<file path="src/rtl/junction_controller.sv">
// Crossroads signal sequencer: two UK-style heads, all-red interlocks and a latched pedestrian walk phase.
// Optional night amber flash is compiled in when NIGHT_FLASH_EN is defined.
module junction_controller #(
    parameter int T_GREEN    = 20,
    parameter int T_AMBER    = 3,
    parameter int T_REDAMBER = 2,
    parameter int T_ALLRED   = 2,
    parameter int T_WALK     = 10,
    parameter int T_FLASH    = 4,
    parameter int CNT_W      = 8
) (
    input  logic clk,
    input  logic rst_n,
    input  logic ped_req,
    input  logic night,
    output logic ns_r,
    output logic ns_a,
    output logic ns_g,
    output logic ew_r,
    output logic ew_a,
    output logic ew_g,
    output logic ped_walk,
    output logic ped_wait
);

    typedef enum logic [3:0] {
        AR_NS,
        NS_RA,
        NS_G,
        NS_A,
        AR_EW,
        EW_RA,
        EW_G,
        EW_A,
        WALK
`ifdef NIGHT_FLASH_EN
        , FLASH
`endif
    } state_t;

    typedef struct packed {
        logic ns_r;
        logic ns_a;
        logic ns_g;
        logic ew_r;
        logic ew_a;
        logic ew_g;
        logic walk;
    } lamps_t;

    localparam lamps_t ALL_RED = '{ns_r: 1'b1, ew_r: 1'b1, default: 1'b0};

    // Dwell limits stored as "last count" so the compare is a plain equality.
    localparam logic [CNT_W-1:0] LAST_GREEN    = CNT_W'(T_GREEN - 1);
    localparam logic [CNT_W-1:0] LAST_AMBER    = CNT_W'(T_AMBER - 1);
    localparam logic [CNT_W-1:0] LAST_REDAMBER = CNT_W'(T_REDAMBER - 1);
    localparam logic [CNT_W-1:0] LAST_ALLRED   = CNT_W'(T_ALLRED - 1);
    localparam logic [CNT_W-1:0] LAST_WALK     = CNT_W'(T_WALK - 1);
`ifdef NIGHT_FLASH_EN
    localparam logic [CNT_W-1:0] LAST_FLASH    = CNT_W'(T_FLASH - 1);
`endif

    state_t             state, state_next;
    logic [CNT_W-1:0]   cnt, cnt_next, cnt_last;
    logic               done;
    logic               ped_wait_next;
    logic               next_ew, next_ew_next;
    lamps_t             lamps, lamps_next;
    logic               phase_next;

`ifdef NIGHT_FLASH_EN
    logic               phase;
`else
    logic               unused_cfg;
    assign unused_cfg = night & (T_FLASH != 0);
    assign phase_next = 1'b0;
`endif

    // State register: every flop, including the lamp drivers, returns to the all-red rest state.
    always_ff @(posedge clk) begin
        // NOTE: sequential state uses non-blocking assignments so every flop samples pre-edge values.
        if (!rst_n) begin
            // NOTE: reset is synchronous; every register here is control state, so all are reset.
            state    <= AR_NS;
            cnt      <= '0;
            ped_wait <= 1'b0;
            next_ew  <= 1'b0;
            lamps    <= ALL_RED;
`ifdef NIGHT_FLASH_EN
            phase    <= 1'b1;
`endif
        end else begin
            state    <= state_next;
            cnt      <= cnt_next;
            ped_wait <= ped_wait_next;
            next_ew  <= next_ew_next;
            lamps    <= lamps_next;
`ifdef NIGHT_FLASH_EN
            phase    <= phase_next;
`endif
        end
    end

    always_comb begin
        // NOTE: every comb output gets a default first so no path can infer a latch.
        cnt_last = LAST_ALLRED;
        case (state)
            NS_RA, EW_RA: cnt_last = LAST_REDAMBER;
            NS_G,  EW_G:  cnt_last = LAST_GREEN;
            NS_A,  EW_A:  cnt_last = LAST_AMBER;
            WALK:         cnt_last = LAST_WALK;
`ifdef NIGHT_FLASH_EN
            FLASH:        cnt_last = LAST_FLASH;
`endif
            default:      cnt_last = LAST_ALLRED;
        endcase
    end

    assign done = (cnt == cnt_last);

    // Next-state logic: transitions only on the final count of a dwell.
    always_comb begin
        state_next = state;
        if (done) begin
            case (state)
                AR_NS, AR_EW: begin
                    if (ped_wait)
                        state_next = WALK;
`ifdef NIGHT_FLASH_EN
                    else if (night)
                        state_next = FLASH;
`endif
                    else if (state == AR_NS)
                        state_next = NS_RA;
                    else
                        state_next = EW_RA;
                end
                NS_RA:   state_next = NS_G;
                NS_G:    state_next = NS_A;
                NS_A:    state_next = AR_EW;
                EW_RA:   state_next = EW_G;
                EW_G:    state_next = EW_A;
                EW_A:    state_next = AR_NS;
                WALK:    state_next = next_ew ? EW_RA : NS_RA;
`ifdef NIGHT_FLASH_EN
                FLASH:   if (!phase && !night) state_next = AR_NS;
`endif
                default: state_next = AR_NS;
            endcase
        end
    end

    // Counter and side registers; the flash half-period reuses the dwell counter.
    always_comb begin
        cnt_next      = done ? '0 : cnt + 1'b1;
        ped_wait_next = ped_wait;
        next_ew_next  = next_ew;

        if (state != WALK && ped_req)
            ped_wait_next = 1'b1;
        if (state != WALK && state_next == WALK)
            ped_wait_next = 1'b0;

        // Remember which head the all-red was leading into, so WALK can resume it.
        if (done && (state == AR_NS || state == AR_EW))
            next_ew_next = (state == AR_EW);
    end

`ifdef NIGHT_FLASH_EN
    always_comb begin
        phase_next = phase;
        if (state == FLASH && done)
            phase_next = ~phase;
        if (state != FLASH && state_next == FLASH)
            phase_next = 1'b1;
    end
`endif

    // Output decode from the next state so registered lamps line up with the state they show.
    always_comb begin
        lamps_next = ALL_RED;
        case (state_next)
            NS_RA: lamps_next.ns_a = 1'b1;
            NS_G: begin
                lamps_next.ns_r = 1'b0;
                lamps_next.ns_g = 1'b1;
            end
            NS_A: begin
                lamps_next.ns_r = 1'b0;
                lamps_next.ns_a = 1'b1;
            end
            EW_RA: lamps_next.ew_a = 1'b1;
            EW_G: begin
                lamps_next.ew_r = 1'b0;
                lamps_next.ew_g = 1'b1;
            end
            EW_A: begin
                lamps_next.ew_r = 1'b0;
                lamps_next.ew_a = 1'b1;
            end
            WALK: lamps_next.walk = 1'b1;
`ifdef NIGHT_FLASH_EN
            FLASH: begin
                lamps_next.ns_r = 1'b0;
                lamps_next.ew_r = 1'b0;
                lamps_next.ns_a = phase_next;
                lamps_next.ew_a = phase_next;
            end
`endif
            default: lamps_next = ALL_RED;
        endcase
    end

    assign ns_r     = lamps.ns_r;
    assign ns_a     = lamps.ns_a;
    assign ns_g     = lamps.ns_g;
    assign ew_r     = lamps.ew_r;
    assign ew_a     = lamps.ew_a;
    assign ew_g     = lamps.ew_g;
    assign ped_walk = lamps.walk;

endmodule

</file>
<file path="config.mk">
export PLATFORM = asap7
export DESIGN_NAME = junction_controller
export DESIGN_NICKNAME = d
export VERILOG_FILES = /design/src/rtl/junction_controller.sv
export SDC_FILE = /design/constraint.sdc
export NUM_CORES = 1
export LEC_CHECK = 0
export ABC_CLOCK_PERIOD_IN_PS = 290
export BUFFER_PORTS_ARGS = -buffer_cell BUFx2_ASAP7_75t_R
export CORE_ASPECT_RATIO = 0.75
export CORE_MARGIN = 1
export CORE_UTILIZATION = 40
export CORNER = TC
export DETAILED_ROUTE_END_ITERATION = 10
export PLACE_DENSITY = 0.66
export SETUP_SLACK_MARGIN = 2.0
export SYNTH_ARGS = -nofsm -noshare
export SYNTH_HDL_FRONTEND = slang
export SYNTH_SLANG_ARGS = --single-unit
export TNS_END_PERCENT = 100
</file>
<file path="constraint.sdc">
# times in ps, capacitances in fF
create_clock -name clk -period 290 [get_ports clk]
set_input_delay 14.5 -clock clk [delete_from_list [all_inputs] [get_ports clk]]
set_output_delay 14.5 -clock clk [all_outputs]
set_load 0.5 [all_outputs]
</file>
==> out/results.ini, run 1 <==
[cells_and_area]
finalInstanceArea_um2=19.70
fin_nets=157
stdcell_count=192
fillers=204
syn_to_final_growth_pct=22.70
antenna_cells=0
drive_above_1_share_pct=38.16

[power_and_ir_drop]
leakage_nw=18.68
power.share.combinational_pct=55.7
p_switching_mw=0.1597
vdd_drop_max_mv=5.677
internal_power_mw=0.2672
power_mw=0.4269
power.share.clock_pct=12.1
seqPwrFrac_pct=32.1
power_density_mw_per_mm2=21670
switching_share_pct=37.42

[placement]
gp_congestion=0.4812
dpl_cell_area_um2=19.00
numPortBuffers=10
post-dp-hpwl_um=210.6
pre_cts_slack_ps=1.949
dp_cells=185

[timing]
skew_ps=3.956
finalCritPeriodShare_pct=98.37
rsz0062_at_grt=yes
setup_viol_count_final=0
max_freq_mhz=3505
hold_viol=0
worst_pin_slew_ps=56.04
min_period_ps=285.3
whs_ps=9.486
drv_slew=0
slew_headroom_pct=82.49
setup_slack_ps=4.734

[yosys]
avgSynthCellArea_um2=0.1295
synth_area_leaders=DFFHQNx1, AND3x1, NAND2x1
ys_ff_latch=21
synthCells=124
synth_top_area_share_pct=38.15
synth_top_cell_by_area=DFFHQNx1
synthArstFlopShare_pct=0
synth_common_cells=DFFHQNx1, INVx1, AND3x1
synth_warnings=1
synth_nets=128
synth_cell_types=28
netlist_area_um2=16.05
synth_ff_type=DFFHQNx1
yosysMostFrequentCell=DFFHQNx1
synth_seq_area_share_pct=38.15

[setup_path]
rr_worst_depth=6
cp.required_ps=326
cp_top_family=compound AO/OA/AOI/OAI gates
critical_path_depth=6
critPathKind=reg2reg
crit_path_start_kind=flip-flop
path_cells=BUFx3 -> OA21x2 -> OA221x2 -> OA211x2 -> AOI211x1 -> AND4x2
critPathMaxStageDelay_ps=80
arrival_ps=322
crit_buf_inv=1
cp_slowest_cell=DFFHQNx2
cp-end-kind=flip-flop
crit_fanout=5

[min_path]
hold_path_class=in2reg
hold_depth=3

[cts]
numCtsBuffers=3
path_clk_slew_ps=37
clockBufferDepth=2
htreeDepth=1
clk_latency_ps=48
cts_tree=done
clock-sinks=21
cts-root-buf=BUFx2

[die]
start_util_pct=41.08
die_x_um=9.314
die-area_um2=69.72
rows=20
core_area_um2=39.07
pin_count=12
chipHeight_um=7.486

[detailed_routing]
viasPerCell=6.219
ant_nets=0
post_drt_wl_per_cell_um=1.406
drt_pre_antenna_iters=2
vias=1194
wl_um=270
drtIter0Drc=18
drc=0

[status]
status=complete, no violations

[global_routing]
grt_pass1_wl_um=465
grt_pass1_vias=1093
grt_overflow=0
grt_usage_pct=5.022
grt_max_degree=13

[job]
cap_violations=0

## cell type report
| cell class | instances | area (µm²) | area share (%) |
|---|---|---|---|
| clock buffers | 4 | 0.4228 | 2.147 |
| repair buffers | 28 | 2.406 | 12.21 |
| flip-flops and latches | 21 | 6.138 | 31.16 |
| well taps | 40 | 1.166 | 5.922 |
| multi-input cells | 80 | 8.719 | 44.26 |
| inverters | 19 | 0.8456 | 4.293 |
## path summary, 6_finish.rpt
| kind | start | end | slack (ps) |
|---|---|---|---|
| hold / removal | rst_n | cnt[1]$_SDFF_PP0_ | 9 |
| setup reg to reg | state[1]$_SDFF_PN0_ | ns_a$_SDFF_PN0_ | 5 |
| setup / recovery | state[1]$_SDFF_PN0_ | ns_a$_SDFF_PN0_ | 5 |
| hold reg to reg | cnt[6]$_SDFF_PP0_ | cnt[6]$_SDFF_PP0_ | 71 |
## registers in the layout (all words and copies together), names as in the netlist
register / cells
ped_wait: 1
ns_g: 1
cnt: 8
ew_r: 1
ew_a: 1
ew_g: 1
next_ew: 1
ns_r: 1
ns_a: 1
ped_walk: 1
state: 4
## per-stage QoR
step,util [%],setup TNS [ps]
after global routing,50.41,-2.372
after detailed placement,48.62,0
after global placement,48.62,0
after CTS,50.34,0
after floorplan,-,0
final,50.41,0
## power by group through the flow
stage          clock [mW]  sequential (mW)  combinational (mW)
3_3_place_gp            0            0.141               0.227
5_1_grt            0.0545            0.139               0.248
6_report           0.0518            0.137               0.238
4_1_cts            0.0525            0.137               0.237
3_5_place_dp            0            0.141               0.230
2_1_floorplan           0            0.137               0.183
## layer usage
layer	global-route usage, %	up-vias	wire length, µm
M7	0	-	0
M6	0	0	0
M5	0.7326	0	3
M4	2.343	7	18
M3	9.982	53	127
M2	11.40	647	120
M1	-	487	-
## worst reg2reg max path: stages (launching register included)
cell and delay [ps]:
DFFHQNx2 80, BUFx3 29, OA21x2 24, OA221x2 38, OA211x2 42, AOI211x1 24, AND4x2 38
## repair_timing
| action | 4_1_cts | 5_1_grt |
|---|---|---|
| endpoints found under the hold margin | 4 | 0 |
| resized for setup | 0 | 2 |
| setup endpoints to repair | 2 | 6 |
| pin swaps | 6 | 1 |
| hold buffers | 1 | 0 |
| setup buffers | 2 | 0 |
## cells in the final DEF, fill, tap and decap left out, drive strengths merged, types with 4 or more instances in the layout
| cell | count |
|---|---|
| INV | 19 |
| NAND2 | 11 |
| AO21 | 6 |
| AND4 | 5 |
| AND3 | 14 |
| AND2 | 5 |
| OR3 | 9 |
| DFFHQN | 21 |
| OAI21 | 4 |
| BUF | 32 |
| OA211 | 6 |
## cell families (layout without fill, tap and decap cells)
| kind of cell | count (synthesis) | after routing | share of synthesized area, % |
|---|---|---|---|
| simple gates | 49 | 49 | 28.34 |
| flops | 21 | 21 | 38.15 |
| buf+inv | 23 | 51 | 7.629 |
| xor+xnor | 2 | 2 | 1.998 |
| compound gates | 29 | 29 | 23.89 |
No activity file was read; power rests on OpenSTA's default activity.
==> run 2, diff against run 1 <==
--- a/config.mk
+++ b/config.mk
@@ -11,8 +11,10 @@
 export CORE_MARGIN = 1
 export CORE_UTILIZATION = 40
 export CORNER = TC
+export CTS_CLUSTER_SIZE = 30
 export DETAILED_ROUTE_END_ITERATION = 10
 export PLACE_DENSITY = 0.66
+export REMOVE_ABC_BUFFERS = 1
 export SETUP_SLACK_MARGIN = 2.0
 export SYNTH_ARGS = -nofsm -noshare
 export SYNTH_HDL_FRONTEND = slang
==> run 2 against run 1 <==
- the flow now finishes with violations (negative setup slack)
- combinational power is 2% lower
- sequential power is essentially flat
- maximum frequency decreased by 2.4%
- critical endpoint is now ew_a$_SDFF_PN0_
- highest routed layer unchanged
==> out/results.ini, run 2 (synthesis results as in run 1) <==
[setup_path]
crit_path_start_kind=flip-flop  ; unchanged
path_cells=AND2x4 -> AND4x1 -> OA221x2 -> OA211x2 -> AOI211x1 -> AND4x2  ; was BUFx3 -> OA21x2 -> OA221x2 -> OA211x2 -> AOI211x1 -> AND4x2
critPathMaxStageDelay_ps=83  ; was 80 ps
cp_slowest_cell=DFFHQNx2  ; unchanged
reg2reg_slack_ps=-2  ; was 5 ps
critPathKind=reg2reg  ; unchanged
arrival_ps=328  ; was 322 ps
cp-end-kind=flip-flop  ; unchanged
startpoint=state[1]$_SDFF_PN0_  ; unchanged
r2r-end=ew_a$_SDFF_PN0_  ; was ns_a$_SDFF_PN0_
endpoint=ew_a$_SDFF_PN0_  ; was ns_a$_SDFF_PN0_
crit_fanout=6  ; was 5
rr_worst_depth=6  ; unchanged
r2r_start=state[1]$_SDFF_PN0_  ; unchanged
cp.required_ps=326  ; about the same

[power_and_ir_drop]
vdd_drop_max_mv=5.694  ; was 5.677 mV
leakage_nw=18.20  ; was 18.68 nW
power_density_mw_per_mm2=21760  ; was 21670 mW/mm²

[global_routing]
grt_overflow=0  ; unchanged
grt_pass1_vias=1054  ; was 1093
grt_usage_pct=4.834  ; was 5.022%
grt_max_degree=13  ; unchanged
grt_pass1_wl_um=445  ; was 465 µm

[placement]
post-dp-hpwl_um=200.3  ; was 210.6 µm
numPortBuffers=10  ; unchanged
gp_congestion=0.4756  ; was 0.4812
pre_cts_slack_ps=-4.682  ; was 1.949 ps

[detailed_routing]
drc=0  ; unchanged
vias=1126  ; was 1194
drt_pre_antenna_iters=3  ; was 2
drtIter0Drc=32  ; was 18
ant_nets=0  ; unchanged
post_drt_wl_per_cell_um=1.344  ; was 1.406 µm
viasPerCell=5.958  ; was 6.219
wl_um=254  ; was 270 µm

[cells_and_area]
max_flop_register=cnt  ; unchanged
fillers=185  ; was 204
syn_to_final_growth_pct=21.16  ; was 22.70%
fin_nets=154  ; was 157
layout_common_cells=DFFHQNx1, INVx1, AND3x1, BUFx2, BUFx3  ; was DFFHQNx1, INVx1, BUFx3
drive_above_1_share_pct=36.91  ; was 38.16%
mostFrequentLayoutCell=DFFHQNx1  ; unchanged
top_regs=cnt x8, state x4  ; unchanged
antenna_cells=0  ; unchanged
largest_reg_flops=8  ; unchanged

[die]
die_x_um=9.314  ; unchanged
pin_count=12  ; unchanged
die-area_um2=69.72  ; unchanged
core_area_um2=39.07  ; unchanged
chipHeight_um=7.486  ; unchanged
start_util_pct=41.08  ; unchanged
rows=20  ; unchanged

[cts]
clockBufferDepth=2  ; unchanged
htreeDepth=1  ; unchanged
cts-root-buf=BUFx2  ; unchanged
path_clk_slew_ps=36  ; was 37 ps
numCtsBuffers=3  ; unchanged
cts_tree=done  ; unchanged
clk_latency_ps=48  ; about the same
clock-sinks=21  ; unchanged

[timing]
worst_pin_slew_ps=54.53  ; was 56.04 ps
drv_slew=0  ; unchanged
finalCritPeriodShare_pct=100.8  ; was 98.37%
skew_ps=3.772  ; was 3.956 ps
hold_viol=0  ; unchanged
rsz0062_at_grt=yes  ; unchanged
slew_headroom_pct=82.96  ; was 82.49%
setup_viol_count_final=2  ; was 0
max_freq_mhz=3421  ; was 3505 MHz
setup_tns_ps=-4.286  ; was 0 ps
setup_slack_ps=-2.355  ; was 4.734 ps
min_period_ps=292.4  ; was 285.3 ps

[job]
cap_violations=0  ; unchanged

[min_path]
hold_path_class=in2reg  ; unchanged

[status]
violations=negative setup slack
status=complete, but fails checks  ; was complete, no violations

-- run 2: cell count changes in the layout (fill, tap and decap cells not counted) --
| cell | previous run | this run |
|---|---|---|
| INVx2 | 1 | 0 |
| BUFx3 | 15 | 12 |
| INVx3 | 0 | 1 |
-- run 2: per-layer routing --
| metal | global-route usage (%) | wire, µm | up-vias |
|---|---|---|---|
| M1 | - | - | 481 |
| M2 | 11.83 | 109 | 576 |
| M3 | 9.079 | 121 | 61 |
| M4 | 1.757 | 20 | 8 |
| M5 | 0.9158 | 3 | 0 |
| M6 | 0 | 0 | 0 |
| M7 | 0 | 0 | - |
-- run 2: worst min path at each step --
stage,cells past startpoint,startpoint,endpoint,slack [ps]
floorplan,1,rst_n,cnt[1]$_SDFF_PP0_,16
global placement,2,rst_n,cnt[1]$_SDFF_PP0_,49
detailed placement,2,rst_n,cnt[1]$_SDFF_PP0_,50
CTS,3,rst_n,cnt[1]$_SDFF_PP0_,8
global route,3,rst_n,cnt[1]$_SDFF_PP0_,6
finish,3,rst_n,cnt[1]$_SDFF_PP0_,8
-- run 2: power breakdown --
group,total (mW),switching [mW],internal [mW]
registers,0.138,0.0174,0.121
clock network,0.0516,0.0265,0.0251
logic,0.234,0.115,0.119
-- run 2: area by class of cell --
type / count / area [µm²] / share of cell area (%)
clock buffers: 4 / 0.4228 / 2.174
inverters: 19 / 0.8602 / 4.423
multi-input cells: 80 / 8.719 / 44.83
repair buffers: 25 / 2.143 / 11.02
well taps: 40 / 1.166 / 5.997
flip-flops and latches: 21 / 6.138 / 31.56
-- run 2: worst max-delay path, delay by kind of cell, from the launching register on --
kind / cells / cell delay, ps
DFF: 1 / 83
AOI/OAI and AO/OA: 3 / 108
and+or+nand+nor: 3 / 87
-- run 2: through the flow --
stage | instances | hold WS (ps) | util [%] | power, mW | instance area (µm²)
floorplan | 120 | 16.35 | - | 0.3088 | 15.67
global route | 189 | 6.455 | 49.78 | 0.4381 | 19.45
global placement | 181 | 49.45 | 47.72 | 0.3603 | 18.65
detailed placement | 181 | 49.61 | 47.72 | 0.3622 | 18.65
finish | 189 | 8.067 | 49.78 | 0.4232 | 19.45
CTS | 188 | 8.281 | 49.48 | 0.4175 | 19.33
-- run 2: timing repair --
action,4_1_cts,5_1_grt
setup endpoints to repair,5,9
resized for setup,1,2
hold buffers,1,0
pin swaps,4,3
hold endpoints to repair,4,0
setup buffers,2,1
==> run 3, diff against run 2 <==
--- a/config.mk
+++ b/config.mk
@@ -8,12 +8,11 @@
 export ABC_CLOCK_PERIOD_IN_PS = 290
 export BUFFER_PORTS_ARGS = -buffer_cell BUFx2_ASAP7_75t_R
 export CORE_ASPECT_RATIO = 0.75
-export CORE_MARGIN = 1
-export CORE_UTILIZATION = 40
+export CORE_UTILIZATION = 52
 export CORNER = TC
 export CTS_CLUSTER_SIZE = 30
 export DETAILED_ROUTE_END_ITERATION = 10
-export PLACE_DENSITY = 0.66
+export PLACE_DENSITY = 0.8
 export REMOVE_ABC_BUFFERS = 1
 export SETUP_SLACK_MARGIN = 2.0
 export SYNTH_ARGS = -nofsm -noshare
==> run 3 against run 2 <==
- the run now ends clean
- utilization is 17 points higher
- maximum frequency increased by 1.7%
- worst setup slack better by 5.0 ps
- register-to-register slack better by 5 ps
- first-iteration DRC count rose by 22%
- critical endpoint is now ns_a$_SDFF_PN0_
- largest cell class unchanged
==> out/results.ini, run 3 (synthesis results as in run 1) <==
[timing]
rsz0062_at_grt=yes  ; unchanged
slew_headroom_pct=83.57  ; was 82.96%
max_freq_mhz=3480  ; was 3421 MHz
setup_viol_count_final=0  ; was 2
finalCritPeriodShare_pct=99.09  ; was 100.8%
whs_ps=5.087  ; was 8.067 ps
hold_viol=0  ; unchanged
min_period_ps=287.4  ; was 292.4 ps
skew_ps=6.320  ; was 3.772 ps
worst_pin_slew_ps=52.57  ; was 54.53 ps
drv_slew=0  ; unchanged

[global_routing]
grt_max_degree=13  ; unchanged
grt_usage_pct=6.483  ; was 4.834%
grt_pass1_vias=1069  ; was 1054
grt_overflow=0  ; unchanged
grt_pass1_wl_um=455  ; was 445 µm

[cts]
clk_latency_ps=49  ; was 48 ps
cts-root-buf=BUFx2  ; unchanged
htreeDepth=1  ; unchanged
clock-sinks=21  ; unchanged
path_clk_slew_ps=39  ; was 36 ps
numCtsBuffers=3  ; unchanged
clockBufferDepth=2  ; unchanged
cts_tree=done  ; unchanged

[setup_path]
reg2reg_slack_ps=3  ; was -2 ps
r2r_start=state[1]$_SDFF_PN0_  ; unchanged
cp.required_ps=328  ; was 326 ps
rr_worst_depth=7  ; was 6
crit_path_start_kind=flip-flop  ; unchanged
startpoint=state[1]$_SDFF_PN0_  ; unchanged
cp_slowest_cell=DFFHQNx2  ; unchanged
critPathKind=reg2reg  ; unchanged
arrival_ps=325  ; was 328 ps
critPathMaxStageDelay_ps=77  ; was 83 ps
r2r-end=ns_a$_SDFF_PN0_  ; was ew_a$_SDFF_PN0_
crit_fanout=5  ; was 6
cp-end-kind=flip-flop  ; unchanged
path_cells=AND2x4 -> AND4x1 -> OA221x2 -> OAI21x1 -> BUFx3 -> AOI211x1 -> AND4x2  ; was AND2x4 -> AND4x1 -> OA221x2 -> OA211x2 -> AOI211x1 -> AND4x2

[detailed_routing]
viasPerCell=6.396  ; was 5.958
drtIter0Drc=39  ; was 32
vias=1196  ; was 1126
post_drt_wl_per_cell_um=1.439  ; was 1.344 µm
drt_pre_antenna_iters=2  ; was 3
wl_um=269  ; was 254 µm
ant_nets=0  ; unchanged
drc=0  ; unchanged

[power_and_ir_drop]
power_mw=0.4395  ; was 0.4232 mW
power_density_mw_per_mm2=22380  ; was 21760 mW/mm²
leakage_nw=18.89  ; was 18.20 nW
vdd_drop_max_mv=5.580  ; was 5.694 mV

[min_path]
whs_endpoint=cnt[0]$_SDFF_PP0_  ; was cnt[1]$_SDFF_PP0_
hold_depth=3  ; unchanged
hold_path_class=in2reg  ; unchanged
min-delay-start=rst_n  ; unchanged

[cells_and_area]
mostFrequentLayoutCell=DFFHQNx1  ; unchanged
layout_common_cells=DFFHQNx1, INVx1, BUFx3  ; was DFFHQNx1, INVx1, AND3x1, BUFx2, BUFx3
antenna_cells=0  ; unchanged
max_flop_register=cnt  ; unchanged
top_regs=cnt x8, state x4  ; unchanged
largest_reg_flops=8  ; unchanged
fin_nets=158  ; was 154
drive_above_1_share_pct=39.87  ; was 36.91%
syn_to_final_growth_pct=22.34  ; was 21.16%
fillers=161  ; was 185

[placement]
post-dp-hpwl_um=205.7  ; was 200.3 µm
gp_congestion=0.4586  ; was 0.4756
numPortBuffers=10  ; unchanged

[die]
die_x_um=8.415  ; was 9.314 µm
start_util_pct=54.89  ; was 41.08%
chipHeight_um=6.811  ; was 7.486 µm
die-area_um2=57.31  ; was 69.72 µm²
core_area_um2=29.25  ; was 39.07 µm²
pin_count=12  ; unchanged
rows=17  ; was 20

[status]
status=complete, no violations  ; was complete, but fails checks

[job]
cap_violations=0  ; unchanged

-- run 3: cell type report --
cell class	count	area (µm²)	area share, %
inverter	19	0.8602	4.380
multi-input combinational	80	8.719	44.39
sequential	21	6.153	31.33
clock buffer	4	0.4228	2.153
timing repair buffer	29	2.493	12.69
tap	34	0.9914	5.048
-- run 3: worst max-delay path: cells and delay by family, from the launching register on --
family | cells | cell delay (ps)
flops | 1 | 77
simple gates | 3 | 96
compound gates | 3 | 74
buf+inv | 1 | 29
-- run 3: metal layers --
layer | global-route usage (%) | routed length [µm]
M5 | 1.144 | 4
M6 | 0 | 0
M3 | 12.86 | 127
M2 | 14.72 | 111
M7 | 0 | 0
M4 | 2.741 | 25
-- run 3: worst max-delay path by stage --
stage | end | slack, ps | cells past startpoint
after floorplan | ns_g$_SDFF_PN0_ | -39 | 6
after global placement | ns_a$_SDFF_PN0_ | 3 | 7
after detailed placement | ns_a$_SDFF_PN0_ | -1 | 7
after CTS | ns_g$_SDFF_PN0_ | 2 | 6
after global routing | ns_a$_SDFF_PN0_ | -7 | 7
final | ns_a$_SDFF_PN0_ | 3 | 7
-- run 3: stage by stage --
step / util [%] / TNS, ps / area [µm²] / setup slack, ps / std cells
after global placement: 64.06 / 0 / 18.74 / 2.625 / 178
after CTS: 66.70 / 0 / 19.51 / 2.252 / 186
final: 67.15 / 0 / 19.64 / 2.636 / 187
after floorplan: - / -295.6 / 15.67 / -39.06 / 120
after detailed placement: 64.06 / -1.468 / 18.74 / -1.468 / 178
after global routing: 67.15 / -15.24 / 19.64 / -7.035 / 187
-- run 3: report_power, final --
| part | switching [mW] | leakage (nW) | internal [mW] |
|---|---|---|---|
| Clock | 0.0264 | 0.512 | 0.0251 |
| Combinational | 0.120 | 13.6 | 0.130 |
| Sequential | 0.0174 | 4.74 | 0.121 |
-- run 3: repair_timing --
| action | in CTS | in global routing |
|---|---|---|
| setup endpoints to repair | 2 | 13 |
| hold buffers | 1 | 0 |
| endpoints found under the hold margin | 4 | 0 |
| cloned | 1 | 0 |
| gates resized for setup | 2 | 3 |
| setup buffers | 2 | 1 |
| pin swaps | 2 | 4 |
